### config.mk
export PLATFORM = ihp-sg13g2
export DESIGN_NAME = apb_master_arbiter
export DESIGN_NICKNAME = d
export VERILOG_FILES = /design/src/rtl/apb_pkg.sv /design/src/rtl/rr_arbiter_2.sv /design/src/rtl/apb_master_arbiter.sv
export SDC_FILE = /design/constraint.sdc
export NUM_CORES = 1
export LEC_CHECK = 0
export BUFFER_PORTS_ARGS = -buffer_cell sg13g2_buf_4
export CAP_MARGIN = 20
export CORE_ASPECT_RATIO = 0.75
export CORE_MARGIN = 24
export CORE_UTILIZATION = 45
export DETAILED_ROUTE_END_ITERATION = 10
export MAX_ROUTING_LAYER = Metal4
export PLACE_DENSITY = 0.78
export SETUP_SLACK_MARGIN = 0.2
export SLEW_MARGIN = 25
export SYNTH_ARGS = -nofsm -noshare
export SYNTH_HDL_FRONTEND = slang
export SYNTH_SLANG_ARGS = --single-unit
### constraint.sdc
create_clock -name clk_i -period 2.1 [get_ports clk_i]
set_clock_uncertainty 0.05 [all_clocks]
set_input_delay 0.42 -clock clk_i [delete_from_list [all_inputs] [get_ports clk_i]]
set_output_delay 0.42 -clock clk_i [all_outputs]
set_load 0.02 [all_outputs]
### src/rtl/apb_pkg.sv
// Shared definitions for the two-port APB master: FSM state encodings,
// byte width used to derive strobe width, and a one-hot helper.
package apb_pkg;

  typedef logic [1:0] state_t;

  localparam state_t ST_IDLE   = 2'b00;
  localparam state_t ST_SETUP  = 2'b01;
  localparam state_t ST_ACCESS = 2'b10;

  localparam int BYTE_W = 8;

  // Expand a requester index into its one-hot grant/done vector.
  function automatic logic [1:0] onehot2(input logic id);
    return id ? 2'b10 : 2'b01;
  endfunction

endpackage

### src/rtl/rr_arbiter_2.sv
// Two-way round-robin arbiter: combinational pick between two requesters,
// with a registered "served last" pointer that moves only when a transfer
// completes, so a pending grant never rotates priority by itself.
module rr_arbiter_2
  import apb_pkg::*;
(
  input  logic       clk_i,
  input  logic       rst_i,
  input  logic [1:0] req_i,
  input  logic       upd_i,
  input  logic       upd_id_i,
  output logic       pick_vld_o,
  output logic       pick_id_o
);

  // last_q = index of the requester served most recently; reset value 1
  // makes requester 0 the favoured one after reset.
  logic last_q;
  logic last_d;

  // Pick the requester not served last on a tie, otherwise the lone requester.
  always_comb begin
    pick_vld_o = |req_i;
    if (req_i == 2'b11) begin
      pick_id_o = ~last_q;
    end else begin
      pick_id_o = req_i[1];
    end
    last_d = upd_i ? upd_id_i : last_q;
  end

  // Pointer register, advanced on completion only.
  always_ff @(posedge clk_i or posedge rst_i) begin
    if (rst_i) begin
      last_q <= 1'b1;
    end else begin
      last_q <= last_d;
    end
  end

endmodule

### src/rtl/apb_master_arbiter.sv
// Two-requester APB master. Arbitrates round-robin, runs SETUP/ACCESS toward
// a single APB slave, and returns read data / error to the winner. A watchdog
// force-completes an ACCESS phase the slave never acknowledges.
module apb_master_arbiter
  import apb_pkg::*;
#(
  parameter int BUS_WIDTH  = 16,
  parameter int ADDR_WIDTH = 16,
  parameter int MAX_DIM    = BUS_WIDTH / BYTE_W,
  parameter int TIMEOUT    = 16
) (
  input  logic                  clk_i,
  input  logic                  rst_i,
  input  logic [1:0]            req_i,
  input  logic [1:0]            wr_i,
  input  logic [ADDR_WIDTH-1:0] addr0_i,
  input  logic [ADDR_WIDTH-1:0] addr1_i,
  input  logic [BUS_WIDTH-1:0]  wdata0_i,
  input  logic [BUS_WIDTH-1:0]  wdata1_i,
  input  logic [MAX_DIM-1:0]    strb0_i,
  input  logic [MAX_DIM-1:0]    strb1_i,
  output logic [1:0]            gnt_o,
  output logic [1:0]            done_o,
  output logic [BUS_WIDTH-1:0]  rdata_o,
  output logic                  err_o,
  output logic                  psel_o,
  output logic                  penable_o,
  output logic                  pwrite_o,
  output logic [ADDR_WIDTH-1:0] paddr_o,
  output logic [BUS_WIDTH-1:0]  pwdata_o,
  output logic [MAX_DIM-1:0]    pstrb_o,
  input  logic [BUS_WIDTH-1:0]  prdata_i,
  input  logic                  pready_i,
  input  logic                  pslverr_i
);

  localparam int CNT_W = $clog2(TIMEOUT);
  localparam logic [CNT_W-1:0] CNT_LAST = CNT_W'(TIMEOUT - 1);

  state_t                  state_q,   state_d;
  logic                    owner_q,   owner_d;
  logic [CNT_W-1:0]        cnt_q,     cnt_d;
  logic                    psel_q,    psel_d;
  logic                    penable_q, penable_d;
  logic                    pwrite_q,  pwrite_d;
  logic [ADDR_WIDTH-1:0]   paddr_q,   paddr_d;
  logic [BUS_WIDTH-1:0]    pwdata_q,  pwdata_d;
  logic [MAX_DIM-1:0]      pstrb_q,   pstrb_d;
  logic [1:0]              gnt_q,     gnt_d;
  logic [1:0]              done_q,    done_d;
  logic [BUS_WIDTH-1:0]    rdata_q,   rdata_d;
  logic                    err_q,     err_d;

  logic                    pick_vld;
  logic                    pick_id;
  logic                    xfer_end;

  rr_arbiter_2 u_arb (
    .clk_i      (clk_i),
    .rst_i      (rst_i),
    .req_i      (req_i),
    .upd_i      (xfer_end),
    .upd_id_i   (owner_q),
    .pick_vld_o (pick_vld),
    .pick_id_o  (pick_id)
  );

  // Next-state logic: grant/latch in IDLE, SETUP->ACCESS, complete on
  // pready or watchdog expiry. APB controls are registered from here.
  always_comb begin
    state_d   = state_q;
    owner_d   = owner_q;
    cnt_d     = cnt_q;
    psel_d    = psel_q;
    penable_d = penable_q;
    pwrite_d  = pwrite_q;
    paddr_d   = paddr_q;
    pwdata_d  = pwdata_q;
    pstrb_d   = pstrb_q;
    rdata_d   = rdata_q;
    err_d     = err_q;
    gnt_d     = 2'b00;
    done_d    = 2'b00;
    xfer_end  = 1'b0;

    case (state_q)
      ST_IDLE: begin
        if (pick_vld) begin
          owner_d   = pick_id;
          pwrite_d  = wr_i[pick_id];
          if (pick_id) begin
            paddr_d  = addr1_i;
            pwdata_d = wdata1_i;
            pstrb_d  = wr_i[1] ? strb1_i : '0;
          end else begin
            paddr_d  = addr0_i;
            pwdata_d = wdata0_i;
            pstrb_d  = wr_i[0] ? strb0_i : '0;
          end
          gnt_d     = onehot2(pick_id);
          psel_d    = 1'b1;
          penable_d = 1'b0;
          state_d   = ST_SETUP;
        end
      end

      ST_SETUP: begin
        penable_d = 1'b1;
        cnt_d     = '0;
        state_d   = ST_ACCESS;
      end

      ST_ACCESS: begin
        if (pready_i) begin
          rdata_d   = pwrite_q ? '0 : prdata_i;
          err_d     = pslverr_i;
          done_d    = onehot2(owner_q);
          psel_d    = 1'b0;
          penable_d = 1'b0;
          xfer_end  = 1'b1;
          state_d   = ST_IDLE;
        end else if (cnt_q == CNT_LAST) begin
          // Slave never answered: terminate with an error, no data.
          rdata_d   = '0;
          err_d     = 1'b1;
          done_d    = onehot2(owner_q);
          psel_d    = 1'b0;
          penable_d = 1'b0;
          xfer_end  = 1'b1;
          state_d   = ST_IDLE;
        end else begin
          cnt_d = cnt_q + CNT_W'(1);
        end
      end

      default: begin
        psel_d    = 1'b0;
        penable_d = 1'b0;
        state_d   = ST_IDLE;
      end
    endcase
  end

  // State and output registers; reset clears everything, aborting any transfer.
  always_ff @(posedge clk_i or posedge rst_i) begin
    if (rst_i) begin
      state_q   <= ST_IDLE;
      owner_q   <= 1'b0;
      cnt_q     <= '0;
      psel_q    <= 1'b0;
      penable_q <= 1'b0;
      pwrite_q  <= 1'b0;
      paddr_q   <= '0;
      pwdata_q  <= '0;
      pstrb_q   <= '0;
      gnt_q     <= 2'b00;
      done_q    <= 2'b00;
      rdata_q   <= '0;
      err_q     <= 1'b0;
    end else begin
      state_q   <= state_d;
      owner_q   <= owner_d;
      cnt_q     <= cnt_d;
      psel_q    <= psel_d;
      penable_q <= penable_d;
      pwrite_q  <= pwrite_d;
      paddr_q   <= paddr_d;
      pwdata_q  <= pwdata_d;
      pstrb_q   <= pstrb_d;
      gnt_q     <= gnt_d;
      done_q    <= done_d;
      rdata_q   <= rdata_d;
      err_q     <= err_d;
    end
  end

  assign gnt_o     = gnt_q;
  assign done_o    = done_q;
  assign rdata_o   = rdata_q;
  assign err_o     = err_q;
  assign psel_o    = psel_q;
  assign penable_o = penable_q;
  assign pwrite_o  = pwrite_q;
  assign paddr_o   = paddr_q;
  assign pwdata_o  = pwdata_q;
  assign pstrb_o   = pstrb_q;

endmodule

### ihp-sg13g2_excerpts/config.mk
# From ihp-sg13g2/config.mk (excerpt)
# A value set with ?= is a default, which the design's own settings replace.
export DONT_USE_CELLS += \
sg13g2_lgcp_1 \
sg13g2_sighold \
sg13g2_slgcp_1 \
sg13g2_dfrbp_2
export IO_PLACER_V ?= Metal2
export IO_PLACER_H ?= Metal3
export CORE_MARGIN ?= 17.5
export PLACE_DENSITY ?= 0.65
export MIN_ROUTING_LAYER    ?= Metal2
export MAX_ROUTING_LAYER    ?= Metal5
### ihp-sg13g2_excerpts/tech.lef
# From ihp-sg13g2/lef/sg13g2_tech.lef (excerpt)
LAYER Metal2
  TYPE ROUTING ;
  DIRECTION VERTICAL ;
  PITCH 0.48 ;
  WIDTH 0.20 ;
END Metal2
LAYER Metal3
  TYPE ROUTING ;
  DIRECTION HORIZONTAL ;
  PITCH 0.42 ;
  WIDTH 0.20 ;
END Metal3
LAYER Metal4
  TYPE ROUTING ;
  DIRECTION VERTICAL ;
  PITCH 0.48 ;
  WIDTH 0.20 ;
END Metal4
LAYER Metal5
  TYPE ROUTING ;
  DIRECTION HORIZONTAL ;
  PITCH 0.42 ;
  WIDTH 0.20 ;
END Metal5
# From ihp-sg13g2/lef/sg13g2_stdcell.lef (excerpt)
SITE CoreSite
  CLASS CORE ;
  SIZE 0.48 BY 3.78 ;
END CoreSite
### ihp-sg13g2_excerpts/setRC.tcl
# From ihp-sg13g2/setRC.tcl (excerpt)
# kohm/um and pF/um, for estimates until the routed wires are extracted.
set_layer_rc -layer Metal2 -resistance 2.53519E-03 -capacitance 1.69121E-04
set_layer_rc -layer Metal3 -resistance 1.54329E-03 -capacitance 1.82832E-04
set_layer_rc -layer Metal4 -resistance 6.31424E-04 -capacitance 1.66454E-04
set_layer_rc -layer Metal5 -resistance 6.84051E-04 -capacitance 8.57431E-05
set_wire_rc -signal -resistance 2.07259E-03 -capacitance 1.73072E-04
set_wire_rc -clock -resistance 2.48603E-03 -capacitance 1.44812E-04
### ihp-sg13g2_excerpts/cells.lib
/* An excerpt, not the whole library; the values are those that the flow read. It holds, for a
   selection of cell families, the type with the most instances after synthesis of the first run.
   Some cells of the worst setup path after layout of the first run are included. Delay tables are
   given for some arcs of that path, cut to the rows and columns near its slews and loads. Where
   several tables fit an arc's edges, the slowest sets its delay; tables that set no delay on this
   path are left out. Further tables are examples, with their first few index points only. Other
   cells, attributes and tables are omitted. */
/* ihp-sg13g2/lib/sg13g2_stdcell_typ_1p20V_25C.lib */
library (sg13g2_stdcell_typ_1p20V_25C) {
  delay_model : table_lookup;
  capacitive_load_unit (1,pf);
  leakage_power_unit : "1pW";
  time_unit : "1ns";
  voltage_unit : "1V";
  input_threshold_pct_fall : 50;
  input_threshold_pct_rise : 50;
  nom_temperature : 25;
  nom_voltage : 1.2;
  output_threshold_pct_fall : 50;
  output_threshold_pct_rise : 50;
  slew_lower_threshold_pct_fall : 20;
  slew_lower_threshold_pct_rise : 20;
  slew_upper_threshold_pct_fall : 80;
  slew_upper_threshold_pct_rise : 80;
  operating_conditions (sg13g2_stdcell_typ_1p20V_25C) {
    process : 1;
    temperature : 25;
    voltage : 1.2;
  }
  power_lut_template (POWER_7x7ds1) {
    variable_1 : input_transition_time;
    variable_2 : total_output_net_capacitance;
  }
  lu_table_template (TIMING_DELAY_7x7ds1) {
    variable_1 : input_net_transition;
    variable_2 : total_output_net_capacitance;
  }
  power_lut_template (passive_POWER_7x1ds1) {
    variable_1 : input_transition_time;
  }
  cell (sg13g2_buf_1) {
    area : 7.2576;
    pin (X) {
      direction : "output";
      function : "A";
      timing () {
        related_pin : "A";
        timing_sense : positive_unate;
        timing_type : combinational;
        cell_rise (TIMING_DELAY_7x7ds1) {
          index_1 ("0.0186, 0.0966, 0.174, 0.3294");
          index_2 ("0.0234, 0.039, 0.0648");
          values ( \
            "0.115315, 0.158891, 0.230819", \
            "0.149228, 0.192875, 0.26469", \
            "0.170779, 0.214343, 0.286279", \
            "0.202704, 0.246186, 0.317797" \
          );
        }
      }
    }
    pin (A) {
      direction : "input";
      capacitance : 0.00226339;
    }
  }
  cell (sg13g2_dfrbpq_1) {
    area : 48.9888;
    cell_leakage_power : 510.516;
    pin (Q) {
      direction : "output";
      function : "IQ";
      timing () {
        related_pin : "CLK";
        timing_sense : non_unate;
        timing_type : rising_edge;
        cell_fall (TIMING_DELAY_7x7ds1) {
          index_1 ("0.0186, 0.0966");
          index_2 ("0.0234, 0.039");
          values ( \
            "0.209118, 0.243731", \
            "0.246853, 0.281603" \
          );
        }
      }
    }
    pin (CLK) {
      direction : "input";
      capacitance : 0.00276968;
      internal_power () {
        rise_power (passive_POWER_7x1ds1) {
          index_1 ("0.0186, 0.0966, 0.174");
          values ( \
            "0.0110468, 0.0106605, 0.0106869" \
          );
        }
      }
    }
    pin (D) {
      direction : "input";
      capacitance : 0.00141962;
    }
    pin (RESET_B) {
      direction : "input";
      capacitance : 0.00508666;
    }
    ff (IQ,IQN) {
      clear : "RESET_B'";
      clocked_on : "CLK";
      next_state : "D";
    }
  }
  cell (sg13g2_inv_1) {
    area : 5.4432;
    cell_leakage_power : 63.0032;
    pin (Y) {
      direction : "output";
      function : "!(A)";
    }
    pin (A) {
      direction : "input";
      capacitance : 0.00286745;
    }
  }
  cell (sg13g2_inv_2) {
    area : 7.2576;
    pin (Y) {
      direction : "output";
      function : "!(A)";
      timing () {
        related_pin : "A";
        timing_sense : negative_unate;
        timing_type : combinational;
        cell_rise (TIMING_DELAY_7x7ds1) {
          index_1 ("0.174, 0.3294, 0.6408");
          index_2 ("0.001, 0.0468");
          values ( \
            "0.0413265, 0.160105", \
            "0.0504743, 0.212087", \
            "0.0607632, 0.287058" \
          );
        }
      }
    }
    pin (A) {
      direction : "input";
      capacitance : 0.00567488;
    }
  }
  cell (sg13g2_nand2_1) {
    area : 7.2576;
    cell_leakage_power : 81.2456;
    pin (Y) {
      direction : "output";
      function : "!(A*B)";
    }
    pin (A) {
      direction : "input";
      capacitance : 0.00288593;
    }
    pin (B) {
      direction : "input";
      capacitance : 0.00297812;
    }
  }
  cell (sg13g2_nor2_1) {
    area : 7.2576;
    pin (Y) {
      direction : "output";
      function : "!(A+B)";
      timing () {
        related_pin : "A";
        timing_sense : negative_unate;
        timing_type : combinational;
        cell_rise (TIMING_DELAY_7x7ds1) {
          index_1 ("0.0186, 0.0966");
          index_2 ("0.001, 0.0234");
          values ( \
            "0.0419479, 0.172917", \
            "0.0656106, 0.20404" \
          );
        }
      }
    }
    pin (A) {
      direction : "input";
      capacitance : 0.00304068;
    }
    pin (B) {
      direction : "input";
      capacitance : 0.00291906;
    }
  }
  cell (sg13g2_o21ai_1) {
    area : 9.072;
    cell_leakage_power : 126.64;
    pin (Y) {
      direction : "output";
      function : "!((A1+A2)*B1)";
      timing () {
        related_pin : "A2";
        timing_sense : negative_unate;
        timing_type : combinational;
        cell_fall (TIMING_DELAY_7x7ds1) {
          index_1 ("0.0966, 0.174");
          index_2 ("0.001, 0.0234");
          values ( \
            "0.0625656, 0.168741", \
            "0.0752713, 0.197652" \
          );
        }
      }
      timing () {
        related_pin : "B1";
        timing_sense : negative_unate;
        timing_type : combinational;
        when : "(!A1 * A2)";
        cell_fall (TIMING_DELAY_7x7ds1) {
          index_1 ("0.0966, 0.174");
          index_2 ("0.0234, 0.039");
          values ( \
            "0.164905, 0.230136", \
            "0.198658, 0.268314" \
          );
        }
      }
      internal_power () {
        related_pin : "B1";
        rise_power (POWER_7x7ds1) {
          index_1 ("0.0186, 0.0966");
          index_2 ("0.001, 0.0234");
          values ( \
            "0.00172614, 0.00224959", \
            "0.00156982, 0.00200902" \
          );
        }
      }
    }
    pin (A1) {
      direction : "input";
      capacitance : 0.00337155;
    }
    pin (A2) {
      direction : "input";
      capacitance : 0.0033406;
    }
    pin (B1) {
      direction : "input";
      capacitance : 0.00320963;
    }
  }
}
The excerpt's cells in the synthesized netlist of the first run
Cells by type: dfrbpq_1 (number 65, area of all instances 3184.3 µm²); o21ai_1 (number 54, area of all instances 489.9 µm²); nand2_1 (number 44, area of all instances 319.3 µm²); inv_1 (number 39, area of all instances 212.3 µm²); nor2_1 (number 4, area of all instances 29.0 µm²); inv_2 (number 1, area of all instances 7.3 µm²); other types (17) (number 83, area of all instances 1165.4 µm²); total (number 290, area of all instances 5407.4 µm²).

Worst setup path after layout of the first run, arc by arc
Loads are pin plus wire capacitance. Wire resistance can move a delay away from a plain table lookup.

Path type: reg-to-reg. Launch clock arrival: 0.3303 ns.

Arcs: dfrbpq_1 (arc CLK -> Q, edges rise -> fall, wire delay to the input 0.0000 ns, input slew 0.0321 ns, load 0.0281 pF, arc delay 0.2257 ns); nor2_1 (arc A -> Y, edges fall -> rise, wire delay to the input 0.0007 ns, input slew 0.0919 ns, load 0.0104 pF, arc delay 0.1220 ns); o21ai_1 (arc B1 -> Y, edges rise -> fall, wire delay to the input 0.0001 ns, input slew 0.1077 ns, load 0.0322 pF, arc delay 0.2067 ns); inv_2 (arc A -> Y, edges fall -> rise, wire delay to the input 0.0005 ns, input slew 0.1985 ns, load 0.0250 pF, arc delay 0.1084 ns); buf_1 (arc A -> X, edges rise -> rise, wire delay to the input 0.0004 ns, input slew 0.0906 ns, load 0.0402 pF, arc delay 0.1932 ns); buf_1 (arc A -> X, edges rise -> rise, wire delay to the input 0.0005 ns, input slew 0.1689 ns, load 0.0403 pF, arc delay 0.2162 ns); o21ai_1 (arc A2 -> Y, edges rise -> fall, wire delay to the input 0.0004 ns, input slew 0.1696 ns, load 0.0055 pF, arc delay 0.0991 ns).

Data arrival time: 1.5042 ns. Data required time: 2.2582 ns. Path slack: 0.7540 ns.

==> impl_metrics.csv, run 1 <==
group,metric,value,unit
global_routing,grt_pass1_vias,2840,
worst_setup_path,critPathMaxStageDelay,0.23,ns
min_path,hp-class,"input port to flip-flop",
min_path,hp-start,"prdata_i[12]",
place,post-place-ws,0.504,ns
status,violations,"fanout limit",
drt,num_vias,2675,
timing,slew_headroom,86.0,%
drt,final_antenna_net_count,0,
die,core_area,11500,sq um
timing,finalHoldViolations,0,
timing,drv_fanout,1,
synth,synthCells,290,
pwr,peakVddDrop,0.0134,V
drt,viasPerCell,5.52,
cells_and_area,final_cell_mix,"buf_4, dfrbpq_1, inv_1, o21ai_1, nand2_1",
synth,syn_area,5410,sq um
worst_setup_path,r2r-start,"state_q[0]$_DFFE_PP0P_",
place,portBuffers,149,
global_routing,overflow,0,
min_path,hold_end,"rdata_o[12]$_DFFE_PP0P_",
synth,ys_seq_elements,65,
drt,first_pass_iters,5,
global_routing,grt_pass1_wl,20300,microns
min_path,min_path_cells,3,
timing,fin_crit_sh,64.1,%
worst_setup_path,rrSetupSlack,0.75,ns
global_routing,track_usage,10.4,%
die,dieWidth,175,microns
clock_tree,cts_tree,"built",
worst_setup_path,crit_path_start_kind,"flip-flop",
die,start_util,47.2,%
worst_setup_path,r2r_cells,6,
worst_setup_path,slowest_stage,"dfrbpq_1",
timing,setup_viol,0,
status,status,"finished with violations",
place,dpl.hpwl,11600,microns
synth,yosysWarnings,1,
pwr,power.density,683,nW/um^2
die,taps,0,
clock_tree,clk_latency,0.33,ns
timing,rsz0062_at_grt,"false",
timing,worst_pin_slew,0.351,ns
clock_tree,hold_buffers,0,
global_routing,grt_max_degree,17,
flow_run,drv_cap,0,
cells_and_area,num-nets-final,564,
drt,wl_per_cell,28.4,microns
place,gp_congestion,0.721,
cells_and_area,final_common_cell,"buf_4",
cells_and_area,drive_above_1_share,35.3,%
timing,drv_slew,0,
clock_tree,htree_levels,4,
drt,drtIter0Drc,202,
timing,period_minus_slack,1.35,ns
timing,fin_tns_setup,0,ns
synth,seq_area_frac_synth,58.9,%
die,die_h,143,microns
clock_tree,clock_sinks,65,
worst_setup_path,path_cells,"nor2_1 > o21ai_1 > inv_2 > buf_1 > buf_1 > o21ai_1",
drt,drc_errors,0,
global_routing,antenna_found_initial,0,
die,dieArea,25000,sq um
clock_tree,cts.repair.resized,0,
cells_and_area,antenna_cells,0,
worst_setup_path,worstPathArrival,1.50,ns
clock_tree,cts.path.max_buffers,2,
drt,wirelength,13800,microns
clock_tree,cts_buffers,17,
worst_setup_path,worst-path-max-fanout,8,
timing,setup_slack,0.754,ns
clock_tree,root_buffer,"buf_4",
synth,syn_area_per_cell,18.7,sq um
clock_tree,path_clk_slew,0.03,ns
die,rows,24,
clock_tree,cts_setup_buffers,0,
synth,ys_types,23,
worst_setup_path,end_kind,"flip-flop",
synth,syn_nets,382,
pwr,p_leak,297,nW
cells_and_area,area_growth,45.0,%
worst_setup_path,crit_type,"flip-flop to flip-flop",
worst_setup_path,r2r-end,"paddr_o[10]$_DFFE_PP0P_",
die,io_pins,150,
timing,fmaxAchievable,743,MHz
worst_setup_path,crit_required,2.26,ns
cell type report:
class                      count  area (sq um)
clock inverter                15          81.6
sequential                    65          3180
fill                         530          3610
clock buffer                  17           392
inverter                      40           220
timing repair buffer         182          2410
multi-input combinational    166          1560
critical path: cells and delay by family (launching register included):
kind | cells | cell delay (ns)
buffers and inverters | 3 | 0.52
AOI/OAI and AO/OA | 2 | 0.31
DFF | 1 | 0.23
and+or+nand+nor | 1 | 0.12
worst max path at each step:
stage | depth (start not counted) | slack (ns) | end | start
3_5_place_dp | 6 | 0.50 | pwdata_o[0]$_DFFE_PP0P_ | req_i[0]
2_1_floorplan | 1 | 0.28 | cnt_q[0]$_DFFE_PP0P_ | rst_i
6_report | 6 | 0.75 | paddr_o[10]$_DFFE_PP0P_ | state_q[0]$_DFFE_PP0P_
3_3_place_gp | 6 | 0.57 | paddr_o[15]$_DFFE_PP0P_ | req_i[0]
5_1_grt | 6 | 0.63 | paddr_o[14]$_DFFE_PP0P_ | state_q[0]$_DFFE_PP0P_
4_1_cts | 6 | 0.74 | pwdata_o[0]$_DFFE_PP0P_ | state_q[0]$_DFFE_PP0P_
cell usage after synthesis (all sizes together):
| cell type | count | area (sq um) |
|---|---|---|
| nor2b | 1 | 9.07 |
| a21oi | 2 | 18.1 |
| and2 | 2 | 18.1 |
| and3 | 3 | 38.1 |
| o21ai | 54 | 490 |
| nor3 | 3 | 27.2 |
| a22oi | 34 | 369 |
| nand2b | 6 | 59.9 |
| dfrbpq | 65 | 3180 |
| inv | 40 | 220 |
| nand2 | 44 | 319 |
| nand4 | 3 | 32.7 |
| nor2 | 5 | 39.9 |
| mux2 | 4 | 72.6 |
| a221oi | 1 | 14.5 |
| buf | 19 | 445 |
| a21o | 4 | 50.8 |
per-layer routing:
metal / up-vias / wire length [microns] / GRT usage [%]
Metal5: - / 0 / -
Metal3: 38 / 6000 / 11.7
Metal4: 0 / 223 / 0
Metal2: 1228 / 7530 / 18.9
Metal1: 1409 / - / -
state kept, by name, indices dropped and copies added (netlist names), 2 cells and up:
register / count
done_o: 2
pwdata_o: 16
gnt_o: 2
rdata_o: 16
paddr_o: 16
state_q: 2
cnt_q: 4
pstrb_o: 2
kinds of logic (layout without fill, tap and decap cells):
kind of cell / Yosys count / in the layout / synth area share, %
multiplexers: 4 / 4 / 1.34
flip-flops: 65 / 65 / 58.9
AND/OR/NAND/NOR: 67 / 67 / 10.1
buffers and inverters: 59 / 254 / 12.3
AO/OA/AOI/OAI: 95 / 95 / 17.4
power by group:
group / internal [mW] / total, mW / switching, mW
Clock: 0.595 / 0.951 / 0.356
Sequential: 2.45 / 2.66 / 0.213
Combinational: 0.820 / 1.74 / 0.921
through the flow:
stage | hold slack (ns) | util, % | std cells | cell area, sq um | power, mW
6_report | 0.205 | 68.5 | 485 | 7840 | 5.36
3_3_place_gp | 0.217 | 64.4 | 453 | 7370 | 4.40
4_1_cts | 0.193 | 68.5 | 485 | 7840 | 5.41
2_1_floorplan | 0.192 | - | 290 | 5410 | 3.67
5_1_grt | 0.184 | 68.5 | 485 | 7840 | 5.64
3_5_place_dp | 0.213 | 64.4 | 453 | 7370 | 4.44
No activity file was read; power rests on OpenSTA's default activity.
==> run 2, diff against run 1 <==
Settings changed: CORE_UTILIZATION 45 to 43.
Clock period 2.1 ns to 1.15 ns, I/O delays scaled along.
==> run 2 against run 1 <==
Against the previous run: the flow still finishes with violations (fanout limit); first-iteration DRC count increased by 34%; highest routed layer unchanged; critical path type unchanged; die area up 3.2%; hold slack got worse by 0.18 ns; global-route usage up 0.13 points.
==> impl_metrics.csv, run 2 (synthesis gave the netlist of run 1 again) <==
group,metric,value,unit
clock_tree,cts.path.max_buffers,2,
pwr,switchingPower,3.12,mW
die,dieWidth,178,microns
worst_setup_path,crit_required,1.29,ns
cells_and_area,num-nets-final,602,
worst_setup_path,r2r-start,"state_q[1]$_DFFE_PP0P_",
place,dpl.hpwl,11900,microns
die,dieArea,25800,sq um
cells_and_area,fillerInstances,493,
flow_run,drv_cap,0,
pwr,seqPwrFrac,44.6,%
drt,first_pass_iters,4,
drt,drc_errors,0,
cells_and_area,final_common_cell,"buf_4",
clock_tree,clk_latency,0.33,ns
clock_tree,path_clk_slew,0.03,ns
clock_tree,cts_buffers,17,
drt,final_antenna_net_count,0,
global_routing,antenna_found_initial,0,
timing,rsz0062_at_grt,"true",
worst_setup_path,worstPathArrival,1.19,ns
cells_and_area,area_growth,65.3,%
min_path,min_path_cells,3,
timing,finalHoldViolations,0,
min_path,hp-start,"prdata_i[9]",
cells_and_area,antenna_cells,0,
worst_setup_path,worst-path-max-fanout,8,
timing,fin_crit_sh,91.0,%
pwr,p_leak,312,nW
global_routing,grt_max_degree,17,
cells_and_area,final_cell_mix,"buf_4, o21ai_1, inv_1, buf_8, nand2_1",
place,portBuffers,149,
drt,dr_wl_metal4,567,microns
die,io_pins,150,
timing,period_minus_slack,1.05,ns
global_routing,grt_pass1_vias,2955,
timing,fmaxAchievable,956,MHz
die,taps,0,
worst_setup_path,worstSetupStartpoint,"state_q[1]$_DFFE_PP0P_",
clock_tree,clock_sinks,65,
cells_and_area,final_util,73.3,%
die,die_h,145,microns
pwr,power.density,1260,nW/um^2
timing,slew_headroom,90.9,%
timing,setup_viol,0,
clock_tree,htree_levels,4,
clock_tree,cts_tree,"built",
worst_setup_path,r2r_cells,7,
worst_setup_path,crit_path_start_kind,"flip-flop",
worst_setup_path,end_kind,"flip-flop",
cells_and_area,drive_above_1_share,49.1,%
drt,wl_metal2,8830,microns
drt,top_layer_used,"Metal4",
drt,drtIter0Drc,271,
die,start_util,44.3,%
cells_and_area,fin_cells,523,
place,gp_congestion,0.738,
die,rows,25,
pwr,clkPwrFrac,15.8,%
clock_tree,root_buffer,"buf_4",
drt,wl_per_cell,30.9,microns
status,violations,"fanout limit",
place,dp_cells,469,
timing,fin_tns_setup,0,ns
die,core_area,12200,sq um
status,status,"finished with violations",
timing,drv_fanout,1,
timing,worst_pin_slew,0.228,ns
pwr,power.internal,8.16,mW
worst_setup_path,crit_type,"flip-flop to flip-flop",
global_routing,track_usage,10.5,%
pwr,swShare,27.7,%
min_path,hp-class,"input port to flip-flop",
drt,num_vias,3014,
drt,route.metal3.wl,6780,microns
global_routing,overflow,0,
drt,viasPerCell,5.76,
pwr,peakVddDrop,0.0239,V
pwr,combinationalPowerShare,39.6,%
timing,drv_slew,0,
drt,wirelength,16200,microns
global_routing,grt_pass1_wl,21500,microns
-- run 2: routing by layer --
metal | up-vias | track usage, %
Metal1 | 1488 | -
Metal4 | 0 | 0
Metal5 | - | -
Metal3 | 99 | 12.1
Metal2 | 1427 | 18.9
-- run 2: what timing repair did --
action	CTS	global route
resized for setup	30	90
setup buffers	10	11
endpoints found under the setup margin	54	94
endpoints found under the hold margin	0	1
hold buffers	0	1
pin swaps	7	25
-- run 2: critical path, stage by stage (launching register included) --
cell,delay [ns]
dfrbpq_2,0.20
buf_8,0.08
buf_2,0.08
nand2b_2,0.05
a21o_2,0.16
buf_8,0.10
buf_8,0.08
o21ai_1,0.10
-- run 2: final cells by class --
type	count	area (sq um)	share of cell area (%)
sequential	65	3250	36.3
clock inverter	15	81.6	0.913
clock buffer	17	392	4.38
inverter	40	225	2.52
timing repair buffer	220	3400	38.0
multi-input combinational	166	1590	17.8
-- run 2: power by group through the flow --
stage | registers [mW] | clock network [mW] | logic [mW]
after detailed placement | 4.88 | 0 | 3.40
after CTS | 4.88 | 1.79 | 3.73
final | 5.02 | 1.78 | 4.46
after global placement | 4.85 | 0 | 3.33
after floorplan | 5.31 | 0 | 1.39
after global routing | 5.10 | 1.91 | 4.76
-- run 2: per-stage QoR --
step	hold slack, ns	total power [mW]	worst slack (ns)	area, sq um
2_1_floorplan	0.192	6.70	0.203	5410
3_3_place_gp	0.212	8.19	0.0434	7590
3_5_place_dp	0.215	8.29	-0.00508	7590
4_1_cts	0.00683	10.4	0.119	8340
5_1_grt	0.00827	11.8	0.0412	8940
6_report	0.0289	11.3	0.104	8940
-- run 2: final timing paths --
check,slack [ns],to
min in group asynchronous,0.08,cnt_q[3]$_DFFE_PP0P_
max in group asynchronous,0.63,pwrite_o$_DFFE_PP0P_
worst max-delay path,0.10,rdata_o[5]$_DFFE_PP0P_
worst min register to register,0.23,rdata_o[14]$_DFFE_PP0P_
worst max register to register,0.10,rdata_o[5]$_DFFE_PP0P_
worst min-delay path,0.03,rdata_o[9]$_DFFE_PP0P_
